**src/rtl/seq_multiplier_pkg.sv**
```systemverilog
// Shared definitions for the sequential shift-add multiplier: FSM encoding,
// default operand width and the iteration-counter width helper.
package seq_multiplier_pkg;

    typedef enum logic [1:0] {
        S_IDLE = 2'd0,
        S_RUN  = 2'd1,
        S_DONE = 2'd2
    } state_t;

    localparam int DEFAULT_WIDTH = 4;

    // Wide enough to hold the value WIDTH itself, not just WIDTH-1.
    function automatic int cnt_width(input int width);
        return $clog2(width) + 1;
    endfunction

endpackage

```
**src/rtl/seq_mul_sign_mag.sv**
```systemverilog
// Combinational two's-complement to sign/magnitude converter. With mode=0 the
// MSB is not treated as a sign and neg_in alone decides whether to negate.
module seq_mul_sign_mag #(
    parameter int W = 4
) (
    input  logic [W-1:0] value,
    input  logic         mode,
    input  logic         neg_in,
    output logic [W-1:0] mag,
    output logic         neg
);

    always_comb begin
        neg = mode ? value[W-1] : neg_in;
        // The most-negative input negates to itself, which reads correctly as
        // the unsigned magnitude 2^(W-1).
        mag = neg ? (~value + W'(1)) : value;
    end

endmodule

```
**src/rtl/seq_multiplier.sv**
```systemverilog
// Multi-cycle shift-add multiplier with start/busy/done handshake. Signed
// operands are multiplied as magnitudes and the sign is reapplied at the end.
module seq_multiplier
    import seq_multiplier_pkg::*;
#(
    parameter int WIDTH = DEFAULT_WIDTH
) (
    input  logic               clk,
    input  logic               rst,
    input  logic               start,
    input  logic               signed_mode,
    input  logic [WIDTH-1:0]   a,
    input  logic [WIDTH-1:0]   b,
    output logic               busy,
    output logic               done,
    output logic [2*WIDTH-1:0] product,
    output logic [2*WIDTH-1:0] magnitude,
    output logic               sign
);

    localparam int CW = cnt_width(WIDTH);
    localparam int PW = 2 * WIDTH;

    state_t           state;
    logic [WIDTH-1:0] mcand;
    logic [WIDTH-1:0] mplier;
    logic [PW-1:0]    acc;
    logic [CW-1:0]    cnt;
    logic             neg_op;

    logic [WIDTH-1:0] mag_a;
    logic [WIDTH-1:0] mag_b;
    logic             neg_a;
    logic             neg_b;
    logic [PW-1:0]    addend;
    logic [PW-1:0]    acc_next;
    logic [PW-1:0]    prod_next;
    logic             sign_req;
    logic             sign_next;
    logic             last;

    seq_mul_sign_mag #(.W(WIDTH)) u_mag_a (
        .value  (a),
        .mode   (signed_mode),
        .neg_in (1'b0),
        .mag    (mag_a),
        .neg    (neg_a)
    );

    seq_mul_sign_mag #(.W(WIDTH)) u_mag_b (
        .value  (b),
        .mode   (signed_mode),
        .neg_in (1'b0),
        .mag    (mag_b),
        .neg    (neg_b)
    );

    always_comb begin
        addend   = mplier[0] ? ({{WIDTH{1'b0}}, mcand} << cnt) : '0;
        acc_next = acc + addend;
        // A zero product is never reported as negative.
        sign_req = neg_op && (acc_next != '0);
        last     = (cnt == CW'(WIDTH - 1));
    end

    // Same negation path, bypass mode: negate the final magnitude on request.
    seq_mul_sign_mag #(.W(PW)) u_neg_p (
        .value  (acc_next),
        .mode   (1'b0),
        .neg_in (sign_req),
        .mag    (prod_next),
        .neg    (sign_next)
    );

    always_ff @(posedge clk or posedge rst) begin
        if (rst) begin
            state     <= S_IDLE;
            mcand     <= '0;
            mplier    <= '0;
            acc       <= '0;
            cnt       <= '0;
            neg_op    <= 1'b0;
            busy      <= 1'b0;
            done      <= 1'b0;
            product   <= '0;
            magnitude <= '0;
            sign      <= 1'b0;
        end else begin
            case (state)
                S_IDLE, S_DONE: begin
                    done <= 1'b0;
                    if (start) begin
                        mcand  <= mag_a;
                        mplier <= mag_b;
                        neg_op <= neg_a ^ neg_b;
                        acc    <= '0;
                        cnt    <= '0;
                        busy   <= 1'b1;
                        state  <= S_RUN;
                    end else begin
                        state  <= S_IDLE;
                    end
                end
                S_RUN: begin
                    acc    <= acc_next;
                    mplier <= mplier >> 1;
                    cnt    <= cnt + CW'(1);
                    if (last) begin
                        busy      <= 1'b0;
                        done      <= 1'b1;
                        magnitude <= acc_next;
                        sign      <= sign_next;
                        product   <= prod_next;
                        state     <= S_DONE;
                    end
                end
                default: begin
                    busy  <= 1'b0;
                    done  <= 1'b0;
                    state <= S_IDLE;
                end
            endcase
        end
    end

endmodule

```
**config.mk**
```make
export PLATFORM = ihp-sg13g2
export DESIGN_NAME = seq_multiplier
export DESIGN_NICKNAME = d
export VERILOG_FILES = /design/src/rtl/seq_multiplier_pkg.sv /design/src/rtl/seq_mul_sign_mag.sv /design/src/rtl/seq_multiplier.sv
export SDC_FILE = /design/constraint.sdc
export NUM_CORES = 1
export LEC_CHECK = 0
export BUFFER_PORTS_ARGS = -buffer_cell sg13g2_buf_4
export CAP_MARGIN = 10
export CELL_PAD_IN_SITES_DETAIL_PLACEMENT = 0
export CELL_PAD_IN_SITES_GLOBAL_PLACEMENT = 1
export CORE_UTILIZATION = 30
export DETAILED_ROUTE_END_ITERATION = 10
export HOLD_SLACK_MARGIN = 0.08
export PLACE_DENSITY_LB_ADDON = 0.1
export SLEW_MARGIN = 20
export SYNTH_ARGS = -nofsm -noshare
export SYNTH_HDL_FRONTEND = slang
export SYNTH_HIERARCHICAL = 1
export SYNTH_SLANG_ARGS = --single-unit
```
**constraint.sdc**
```tcl
create_clock -name clk -period 3.6 [get_ports clk]
set_input_delay 0.72 -clock clk [delete_from_list [all_inputs] [get_ports clk]]
set_output_delay 0.72 -clock clk [all_outputs]
set_load 0.005 [all_outputs]
```
Yosys cells after proc, flatten, opt, wreduce, memory -nomap -nowiden
Cells that the tools add are included.
{"block": "totals", "ff_bits": 41, "word_cells": 55}
{"block": "op_classes", "addsub": 5, "n_eq_ne": 5, "shift": 1, "mux": 20, "n_bitwise": 4, "n_reduce_logical": 9}
{"op": "$mux 8", "count": 3}
{"op": "$pmux 8 s2", "count": 1}
{"op": "$mux 4", "count": 3}
{"op": "$add 4x1->4 const B", "count": 2}
{"op": "$add 8x1->8 const B", "count": 1}
{"op": "$add 8x8->8", "count": 1}
{"op": "$not 4->4", "count": 2}
{"op": "$not 8->8", "count": 1}
{"op": "$pmux 4 s2", "count": 1}
{"op": "$reduce_and 2->1", "count": 4}
{"op": "$reduce_bool 8->1", "count": 1}
{"op": "$shl 4x3->8", "count": 1}
{"op": "$mux 1", "count": 7}
{"op": "$pmux 3 s2", "count": 1}
{"op": "$ne 2x2->1 const B", "count": 2}
{"op": "$pmux 2 s2", "count": 1}
{"op": "$add 3x1->3 const B", "count": 1}
{"op": "$eq 3x2->1 const B", "count": 1}
{"op": "$mux 3", "count": 1}
{"op": "$eq 2x1->1 const B", "count": 1}
{"op": "$eq 2x2->1 const B", "count": 1}
{"op": "$logic_not 2->1", "count": 1}
{"op": "$mux 2", "count": 1}
{"op": "$pmux 1 s2", "count": 1}
{"op": "4 further kinds", "count": 4}

Longest topological paths before layout
Gate-level depths: netlist of run 1.
{"block": "logic_depth", "word_depth": 6, "ltp_mapped": 16, "depth_no_buf": 14}

Modules after synthesis
Netlist of run 1, hierarchy kept.
{"module": "seq_multiplier", "instances": 1, "cells_per_inst": 262, "area_per_inst_um2": 4416.2}
{"module": "seq_mul_sign_mag at u_mag_a ...", "instances": 2, "cells_per_inst": 12, "area_per_inst_um2": 125.2}
{"module": "seq_mul_sign_mag at u_neg_p", "instances": 1, "cells_per_inst": 21, "area_per_inst_um2": 239.5}

Least setup slack after synthesis of run 1
Ideal clock, no wire load.
{"block": "synth_path", "kind": "reg-to-reg", "startpoint": "reg cnt[0]", "endpoint": "reg product[5]", "setup_time_ns": 0.118, "arrival_time_ns": 1.973, "required_time_ns": 3.482, "setup_slack_ns": 1.509, "stages_incl_launch_ff": 16, "n_path_buf": 2, "synth_period_minus_slack_ns": 2.091, "path_cell_list": "dfrbpq_1 buf_8 mux2_2 nand4_1 nand4_1 a21o_1 a221oi_1 o21ai_1 xnor2_1 nor4_2 a21oi_1 mux2_1 buf_2 o21ai_1 xnor2_1 mux2_1"}
{"block": "synth_between", "elab_chain_cells": 6}
{"item": "start: declaration", "line_no": "seq_multiplier.sv:28", "text": "logic [CW-1:0] cnt;"}
{"item": "start signal: assignment", "line_no": "seq_multiplier.sv:107", "text": "cnt <= cnt + CW'(1);"}
{"item": "$shl 4x3->8", "line_no": "seq_multiplier.sv:59", "text": "addend = mplier[0] ? ({{WIDTH{1'b0}}, mcand} << cnt) : '0;"}
{"item": "$mux 8", "line_no": "seq_multiplier.sv:59"}
{"item": "$add 8x8->8", "line_no": "seq_multiplier.sv:60", "text": "acc_next = acc + addend;"}
{"item": "net acc_next[6]", "line_no": "seq_multiplier.sv:36", "text": "logic [PW-1:0] acc_next;"}
{"item": "$reduce_bool 8->1", "line_no": "seq_multiplier.sv:62", "text": "sign_req = neg_op && (acc_next != '0);"}
{"item": "$logic_and 1x1->1", "line_no": "seq_multiplier.sv:62"}
{"item": "net sign_req", "line_no": "seq_multiplier.sv:38", "text": "logic sign_req;"}
{"item": "$mux 8", "line_no": "seq_mul_sign_mag.sv:17", "text": "mag = neg ? (~value + W'(1)) : value;"}
{"item": "net prod_next[5]", "line_no": "seq_multiplier.sv:37", "text": "logic [PW-1:0] prod_next;"}
{"item": "end signal: assignment", "line_no": "seq_multiplier.sv:113", "text": "product <= prod_next;"}
{"item": "end: declaration", "line_no": "seq_multiplier.sv:16", "text": "output logic [2*WIDTH-1:0] product,"}
The timed path passes the listed nets, and every way through them passes these cells.
A chain may end at the register's enable or synchronous reset.

Worst setup path after layout of run 1
{"block": "layout_path", "startpoint": "reg cnt[1]", "endpoint": "reg product[4]"}
The elaborated chain is that of the path after synthesis.

==> metrics.csv, run 1 <==
stage,metric,value,unit
outcome,status,"finished, final reports clean",
cells_and_area,post_route_cells_drive_above_1_share,0.141,
floorplan,rows,33,
timing,finalCriticalPeriod,2.60,ns
critical_path,cp-end-kind,register,
cts,cts_setup_buffers,0,
cts,clk_pin_slew,0.05,ns
power,vdd_drop_max,4.38,mV
synthesis,synth_top_area_frac,0.399,
timing,clock.fmax,385,MHz
grt,grt_pass1_vias,2337,
critical_path,path_max_fanout,8,
timing,finalHoldViolations,0,
floorplan,core_area,15900,um2
timing,clock_skew,0.00756,ns
drt,vias,2216,
synthesis,synth-seq-area-share,0.399,
place,dp_hpwl,7280,um
timing,drv_fanout,0,
synthesis,yosysTopAreaCell,dfrbpq_1,
synthesis,syn_inst,307,
place,dp_slack,1.02,ns
floorplan,fp.dieH,163,um
flow_run,cap_violations,0,
timing,rsz0062_at_grt,no,
cells_and_area,num-fill-cells,1072,
synthesis,yosys-top-cells-count,"dfrbpq_1 (40), o21ai_1 (34), mux2_1 (25), xnor2_1 (23)",
cts,clock-sinks,40,
timing,relSlewSlack,0.744,
cells_and_area,fin_nets,368,
cells_and_area,area_growth,10.3,%
synthesis,netlist_area,4910,um2
synthesis,ys_types,36,
cells_and_area,antenna_cells,0,
cts,cts_tree,done,
synthesis,syn_area_per_cell,16.0,um2
place,gp_congestion,0.466,
timing,setup_tns,0,ns
power,power.density,430,nW/um2
timing,tightestPinTransition,0.643,ns
cts,cts_buffer_depth,2,
critical_path,cp_data_arrival_time,2.71,ns
critical_path,worstSetupPathType,reg2reg,
floorplan,die_x,163,um
floorplan,io_pins,31,
grt,grt_use_total,0.0519,
grt,grt_pass1_wl,15200,um
floorplan,start_util,0.309,
drt,drc,0,
cts,clk_latency,0.24,ns
grt,grt_overflow,0,
timing,finalWorstSetupSlack,1.00,ns
cts,clockRootBuffer,buf_4,
drt,wirelength,9490,um
synthesis,ys_ff_latch,40,
grt,grt_max_degree,9,
grt,antenna_found_initial,0,
drt,avgViaCountPerCell,6.26,
cts,ctsResizeCount,0,
drt,drt_first_pass_iters,4,
drt,routedWlPerCell,26.8,um
drt,initialDrtViolationCount,86,
cts,ctsHtreeMaxLevel,3,
synthesis,ys_warn_count,6,
timing,drv_slew,0,
synthesis,synth.most_common_cell,dfrbpq_1,
drt,antenna_left,0,
synthesis,synthTopCellsByArea,"dfrbpq_1 (40%), mux2_1 (9.2%), xnor2_1 (6.8%), o21ai_1 (6.3%), a21oi_1 (3.3%)",
timing,setup_violations,0,
timing,post-route-period-util,0.721,
synthesis,ys.flop_type,dfrbpq_1,
critical_path,start_kind,register,
cts,cts-hold-fix-buffers,0,
power,leakage,0.673,uW
place,io_buffers,30,
floorplan,die_area,26500,um2
cts,cts_buffers,9,
worst_hold_path,hp-class,reg2reg,
floorplan,taps,0,
critical_path,required,3.72,ns
==> layout make-up <==
class / count / area (um2) / share of cell area
clock buffer: 9 / 131 / 0.0241
inverter: 19 / 105 / 0.0194
multi-input combinational: 226 / 2560 / 0.474
sequential: 40 / 1960 / 0.362
tie: 7 / 50.8 / 0.00939
timing repair buffer: 53 / 602 / 0.111
==> report_power, final <==
group / total [uW] / internal (uW) / switching, uW
clock network: 202 / 91.8 / 110
registers: 994 / 889 / 104
logic: 1130 / 550 / 583
total: 2330 / 1530 / 797
==> path summary, 6_finish.rpt <==
kind                       slack [ns]  depth (start not counted)      endpoint         start
max                              1.00                         14    product[4]        cnt[1]
min                              0.31                          2  magnitude[5]  magnitude[5]
min reg2reg                      0.31                          2  magnitude[5]  magnitude[5]
max in group asynchronous        2.13                          5  magnitude[5]           rst
min in group asynchronous        0.75                          2        acc[1]           rst
max reg2reg                      1.00                         14    product[4]        cnt[1]
==> per-stage QoR <==
stage	area [um2]	hold WS, ns	cells	util	total power (uW)
floorplan	4950	0.280	313	-	1860
global placement	5280	0.299	345	0.333	2150
detailed placement	5280	0.304	345	0.333	2150
CTS	5410	0.319	354	0.341	2350
global route	5410	0.332	354	0.341	2520
finish	5410	0.314	354	0.341	2330
==> layout by cell type (no fill, tap or decap), drive strengths merged <==
cell	netlist	routed
buf	21	62
dfrbpq	40	40
o21ai	34	34
mux2	29	29
xnor2	23	23
nor2	20	20
inv	19	19
nand3	18	18
a21oi	18	18
nand2	15	15
nor3	11	11
nand4	8	8
nand2b	7	7
xor2	7	7
and2	7	7
tielo	1	7
a21o	6	6
nor2b	6	6
or2	5	5
a221oi	4	4
or3	2	2
nor4	2	2
a22oi	1	1
mux4	1	1
and4	1	1
or4	1	1
==> cell families (layout without fill, tap and decap cells) <==
kind of cell / count (synthesis) / count (layout) / synth area share
simple gates: 103 / 103 / 0.192
compound gates: 63 / 63 / 0.126
flops: 40 / 40 / 0.399
buf+inv: 40 / 81 / 0.0766
xor+xnor: 30 / 30 / 0.0888
mux: 30 / 30 / 0.116
other cells: 1 / 7 / 0.00148
==> routing by layer <==
layer	routed length, um	track usage	up-vias
Metal5	0	0	-
Metal2	4970	0.127	1017
Metal3	4440	0.0850	22
Metal1	-	-	1177
Metal4	79	0	0
==> worst max-delay path: stages (launching register included) <==
cell,delay (ns)
dfrbpq_1,0.25
buf_1,0.18
mux2_1,0.19
a221oi_1,0.21
nor3_2,0.09
buf_1,0.15
a221oi_1,0.26
o21ai_1,0.13
xnor2_1,0.28
nor4_2,0.10
a21oi_1,0.10
mux2_1,0.21
nand2_1,0.09
xnor2_1,0.10
mux2_1,0.13
==> sequential cells by signal (all words and copies together), names as in the netlist <==
| signal | flops |
|---|---|
| cnt | 3 |
| sign | 1 |
| product | 8 |
| state | 2 |
| acc | 8 |
| mcand | 4 |
| neg_op | 1 |
| mplier | 4 |
| magnitude | 8 |
| busy | 1 |
(Power assumes the default switching activity.)
==> inputs of run 2 (changes only) <==
--- a/config.mk
+++ b/config.mk
@@ -5,6 +5,7 @@
 export SDC_FILE = /design/constraint.sdc
 export NUM_CORES = 1
 export LEC_CHECK = 0
+export ABC_AREA = 1
 export BUFFER_PORTS_ARGS = -buffer_cell sg13g2_buf_4
 export CAP_MARGIN = 10
 export CELL_PAD_IN_SITES_DETAIL_PLACEMENT = 0
==> constraint.sdc (replaced) <==
create_clock -name clk -period 2.48 [get_ports clk]
set_input_delay 0.496 -clock clk [delete_from_list [all_inputs] [get_ports clk]]
set_output_delay 0.496 -clock clk [all_outputs]
set_load 0.005 [all_outputs]
==> run 2 against run 1 <==
  * Die area decreased by 10%
  * Routed wire length down 19%
  * Register-to-register slack worse by 0.71 ns
  * Synthesized area decreased by 13%
  * Utilization is 1.5 points higher
  * Power increased by 34%
  * First-iteration DRC count shrank 47%
  * Sequential share of layout area rose by 3.2 points
  * Sequential cell count unchanged
==> metrics.csv, run 2 <==
stage,metric,value,unit
outcome,status,"finished, final reports clean",
cts,cts_tree,done,
timing,drv_fanout,0,
critical_path,path_max_fanout,6,
place,io_buffers,30,
cells_and_area,layout_common_cells,"nand2_1 (66), inv_1 (40), dfrbpq_1 (40)",
synthesis,syn_inst,295,
floorplan,fp.dieH,154,um
flow_run,cap_violations,0,
synthesis,synth-seq-area-share,0.459,
timing,setup_violations,0,
worst_hold_path,min-delay-start,acc[0],
floorplan,core_area,13900,um2
synthesis,yosys-top-cells-count,"nand2_1 (66), dfrbpq_1 (40), inv_1 (40), o21ai_1 (21), nand3_1 (19)",
power,power.density,626,nW/um2
cts,cts-hold-fix-buffers,0,
cts,cts_buffer_depth,2,
synthesis,ys_types,24,
synthesis,ys.flop_type,dfrbpq_1,
worst_hold_path,whs_endpoint,acc[0],
cells_and_area,reg_top3,"acc (8), magnitude (8), product (8)",
worst_hold_path,hp-class,reg2reg,
timing,tightestPinTransition,0.239,ns
critical_path,slowest_delay,0.20,ns
drt,wirelength,7690,um
critical_path,r2r_slack,0.29,ns
timing,drv_slew,0,
floorplan,io_pins,31,
floorplan,die_x,154,um
synthesis,syn_area_per_cell,14.5,um2
cts,clk_latency,0.24,ns
timing,finalHoldViolations,0,
drt,avgViaCountPerCell,5.34,
floorplan,rows,31,
timing,clock_skew,0.00770,ns
timing,finalCriticalPeriod,2.19,ns
timing,post-route-period-util,0.883,
drt,initialDrtViolationCount,46,
critical_path,reg2reg_depth,20,
cells_and_area,antenna_cells,0,
synthesis,yosysTopAreaCell,dfrbpq_1,
grt,grt_max_degree,9,
power,leakage,0.579,uW
place,dp_hpwl,6110,um
synthesis,synthTopCellsByArea,"dfrbpq_1 (46%), nand2_1 (11%), mux2_1 (6.8%), inv_1 (5.1%), o21ai_1 (4.5%)",
critical_path,worst_r2r_endpoint,product[2],
critical_path,reg2reg_from,mplier[0],
critical_path,cp_data_arrival_time,2.31,ns
cts,ctsHtreeMaxLevel,3,
critical_path,required,2.60,ns
timing,setup_tns,0,ns
power,vdd_drop_max,8.34,mV
cells_and_area,post_route_cells_drive_above_1_share,0.182,
drt,routedWlPerCell,21.8,um
drt,drt_first_pass_iters,4,
floorplan,taps,0,
place,gp_congestion,0.458,
cells_and_area,area_growth,16.3,%
drt,drc,0,
grt,grt_overflow,0,
synthesis,synth.most_common_cell,nand2_1,
cts,clk_pin_slew,0.04,ns
cts,cts_buffers,9,
synthesis,ys_warn_count,6,
synthesis,ys_ff_latch,40,
grt,grt_pass1_wl,12700,um
timing,relSlewSlack,0.905,
cells_and_area,fin_nets,366,
grt,grt_pass1_vias,2098,
cts,clock-sinks,40,
timing,rsz0062_at_grt,no,
synthesis,netlist_area,4270,um2
drt,antenna_left,0,
grt,antenna_found_initial,0,
grt,grt_use_total,0.0478,
critical_path,worstSetupPathType,reg2reg,
timing,clock.fmax,457,MHz
cts,ctsResizeCount,0,
power,power,3110,uW
cells_and_area,final_common_cell,nand2_1,
critical_path,start_kind,register,
synthesis,synth_top_area_frac,0.459,
cts,clockRootBuffer,buf_4,
critical_path,critPathSlowestCell,dfrbpq_1,
floorplan,die_area,23800,um2
critical_path,path_cells,inv_2 -> nor2_2 -> nand3_1 -> nor2_2 -> a21oi_2 -> o21ai_1 -> nand2_1 -> nand2_2 -> nand2_2 -> nand2_2 -> xor2_1 -> nor2_1 -> nor2b_1 -> a21oi_1 -> nor2_2 -> a21oi_2 -> buf_8 -> nand2b_1 -> xnor2_1 -> mux2_1,
floorplan,start_util,0.306,
critical_path,cp-end-kind,register,
worst_hold_path,worstHoldPathCells,2,
drt,vias,1879,
run 2: layout make-up:
type / instances / area (um2)
inverters: 44 / 247
repair buffers: 53 / 619
clock buffers: 9 / 131
flip-flops and latches: 40 / 1960
multi-input cells: 202 / 1980
fillers: 947 / 8980
tie cells: 4 / 29.0
run 2: routing by layer:
layer	up-vias	routed length [um]	global-route usage
Metal5	-	0	0
Metal2	796	3880	0.107
Metal3	10	3750	0.0861
Metal4	0	61	0
Metal1	1073	-	-
run 2: power breakdown:
group	internal, uW	switching (uW)	total [uW]
logic	673	749	1420
clock network	133	151	284
registers	1290	116	1400
run 2: repair_timing:
item                       in CTS  in global routing
setup endpoints to repair       0                  3
hold endpoints to repair        0                  0
setup buffers                   0                  4
run 2: worst max path at each step:
| stage | from | to | slack (ns) | cells past startpoint |
|---|---|---|---|---|
| global route | mplier[0] | product[1] | 0.008 | 22 |
| detailed placement | mplier[0] | product[7] | 0.21 | 23 |
| floorplan | cnt[0] | product[6] | 0.48 | 20 |
| CTS | mplier[0] | product[7] | 0.20 | 21 |
| finish | mplier[0] | product[2] | 0.29 | 20 |
| global placement | cnt[2] | product[7] | 0.26 | 18 |
run 2: logic make-up (layout without fill, tap and decap cells):
logic type | count (synthesis) | after routing | share of synthesized area
buffers and inverters | 52 | 106 | 0.0752
AOI/OAI and AO/OA | 36 | 36 | 0.0828
muxes | 16 | 16 | 0.0680
other | 1 | 4 | 0.00170
DFF | 40 | 40 | 0.459
xor gates and xnor gates | 16 | 16 | 0.0544
and+or+nand+nor | 134 | 134 | 0.259
run 2: per-stage QoR:
| stage | utilization | std cells | worst slack, ns | instance area (um2) | hold slack (ns) |
|---|---|---|---|---|---|
| 4_1_cts | 0.353 | 348 | 0.201 | 4920 | 0.296 |
| 6_report | 0.356 | 352 | 0.291 | 4970 | 0.291 |
| 3_3_place_gp | 0.344 | 339 | 0.256 | 4790 | 0.280 |
| 5_1_grt | 0.356 | 352 | 0.00843 | 4970 | 0.319 |
| 3_5_place_dp | 0.344 | 339 | 0.213 | 4790 | 0.284 |
| 2_1_floorplan | - | 298 | 0.481 | 4290 | 0.268 |
run 2: worst max-delay path, delay by kind of cell (launching register included):
kind | cells | cell delay, ns
flops | 1 | 0.20
buf+inv | 2 | 0.16
xor+xnor | 2 | 0.29
compound gates | 4 | 0.42
mux | 1 | 0.12
simple gates | 11 | 0.88
==> inputs of run 3 (changes only) <==
--- a/config.mk
+++ b/config.mk
@@ -13,7 +13,7 @@
 export CORE_UTILIZATION = 30
 export DETAILED_ROUTE_END_ITERATION = 10
 export HOLD_SLACK_MARGIN = 0.08
-export PLACE_DENSITY_LB_ADDON = 0.1
+export PLACE_DENSITY = 0.67
 export SLEW_MARGIN = 20
 export SYNTH_ARGS = -nofsm -noshare
 export SYNTH_HDL_FRONTEND = slang
==> run 3 against run 2 <==
  * Hold slack improved by 0.0018 ns
  * Global-route usage shrank 0.42 points
  * Sequential share of layout area is essentially flat
  * Utilization rose by 0.065 points
  * Clock skew down 0.00055 ns
  * Routed wire length is 6.0% lower
  * Register-to-register slack got worse by 0.02 ns
  * Cell count is 0.28% higher
  * Cell area rose by 0.18%
  * Maximum frequency decreased by 1.0%
==> metrics.csv, run 3 (same netlist as run 2, synthesis figures left out) <==
stage,metric,value,unit
drt,avgViaCountPerCell,5.45,
grt,grt_use_total,0.0436,
place,io_buffers,30,
critical_path,cp_data_arrival_time,2.32,ns
timing,finalHoldViolations,0,
floorplan,rows,31,
power,intPower,2100,uW
critical_path,worstSetupPathType,reg2reg,
timing,post-route-period-util,0.892,
power,p_switching,999,uW
critical_path,start_kind,register,
floorplan,io_pins,31,
power,leakage,0.581,uW
timing,clock.fmax,452,MHz
drt,antenna_left,0,
power,p_sw_frac,0.322,
floorplan,die_area,23800,um2
place,gp_congestion,0.455,
cts,cts_buffer_depth,2,
place,dp.cells,339,
power,vdd_drop_max,5.65,mV
grt,grt_pass1_wl,11900,um
worst_hold_path,hp-class,reg2reg,
floorplan,die_x,154,um
floorplan,fp.dieH,154,um
power,power,3100,uW
drt,routedWlPerCell,20.5,um
drt,drc,0,
cells_and_area,finalNonFillerCells,353,
cts,cts-hold-fix-buffers,0,
cells_and_area,antenna_cells,0,
timing,relSlewSlack,0.853,
power,clkPwrFrac,0.089,
power,power_frac_seq,0.453,
grt,grt_overflow,0,
drt,initialDrtViolationCount,63,
timing,tightestPinTransition,0.368,ns
floorplan,taps,0,
floorplan,core_area,13900,um2
drt,drt_first_pass_iters,4,
timing,setup_violations,0,
cts,ctsHtreeMaxLevel,3,
flow_run,cap_violations,0,
timing,drv_slew,0,
timing,finalCriticalPeriod,2.21,ns
critical_path,r2r_slack,0.27,ns
cells_and_area,num-fill-cells,922,
floorplan,start_util,0.306,
drt,wirelength,7220,um
place,dp_hpwl,5770,um
power,power.density,623,nW/um2
cts,clock-sinks,40,
cts,cts_tree,done,
cells_and_area,reg_top3,"acc (8), magnitude (8), product (8)",
cts,clockRootBuffer,buf_4,
cts,clk_latency,0.23,ns
outcome,status,"finished, final reports clean",
grt,antenna_found_initial,0,
timing,drv_fanout,0,
cts,cts_buffers,9,
cells_and_area,area_growth,16.5,%
grt,grt_pass1_vias,2014,
cells_and_area,post_route_cells_drive_above_1_share,0.198,
critical_path,cp-end-kind,register,
cts,clk_pin_slew,0.04,ns
drt,vias,1924,
cells_and_area,layout_common_cells,"nand2_1 (64), inv_1 (40), dfrbpq_1 (39), buf_4 (39)",
critical_path,path_max_fanout,8,
timing,holdWs,0.293,ns
timing,clock_skew,0.00715,ns
power,combPwrFrac,0.459,
cells_and_area,final_common_cell,nand2_1,
grt,grt_max_degree,9,
critical_path,required,2.59,ns
cells_and_area,fin_nets,367,
-- run 3: cell type report --
type                       instances  area (um2)  share of cell area
multi-input combinational        202        1990               0.401
sequential                        40        1960               0.394
timing repair buffer              54         615               0.124
inverter                          44         247              0.0496
clock buffer                       9         131              0.0262
tie                                4        29.0             0.00583
-- run 3: worst max-delay path, cell delays in order (launching register included) --
cell      delay (ns)
dfrbpq_2        0.21
buf_2           0.10
inv_1           0.05
nand2_1         0.05
nand2_1         0.06
nand3_1         0.12
nand2_1         0.09
a21oi_2         0.08
o21ai_1         0.14
buf_1           0.11
xor2_1          0.17
inv_1           0.10
nand3_1         0.07
nor2_1          0.05
nor2b_1         0.07
a21oi_1         0.09
nor2_2          0.05
a21oi_2         0.15
nor2b_2         0.15
xnor2_1         0.09
mux2_1          0.11
-- run 3: power groups by stage --
| stage | Combinational (uW) | Clock [uW] | Sequential (uW) |
|---|---|---|---|
| finish | 1420 | 274 | 1400 |
| global route | 1610 | 310 | 1430 |
| CTS | 1410 | 285 | 1410 |
| detailed placement | 1400 | 0 | 1420 |
| global placement | 1380 | 0 | 1410 |
| floorplan | 989 | 0 | 1380 |
-- run 3: final timing paths --
kind	startpoint	to	depth (start not counted)
min in group asynchronous	rst	acc[6]	2
min reg2reg	magnitude[0]	magnitude[0]	2
max	cnt[0]	product[5]	20
min	magnitude[0]	magnitude[0]	2
max in group asynchronous	rst	magnitude[4]	4
max reg2reg	cnt[0]	product[5]	20
-- run 3: per-stage QoR --
stage	area [um2]	setup TNS [ns]	utilization	setup WS, ns
floorplan	4290	0	-	0.481
global placement	4780	0	0.343	0.205
detailed placement	4790	0	0.344	0.178
CTS	4920	0	0.353	0.173
global route	4980	-0.00621	0.357	-0.00621
finish	4980	0	0.357	0.269
-- run 3: per-layer routing --
layer,part of all wire,up-vias,global-route usage,wire length [um]
Metal1,-,1080,-,-
Metal2,0.54,832,0.106,3880
Metal3,0.46,10,0.0722,3300
Metal4,0.0061,2,0,44
Metal5,0.00014,-,0,1
-- run 3: timing repair --
action                                  in CTS  in global routing
setup buffers                                0                  5
endpoints found under the setup margin       0                  7
resized for setup                            0                  6
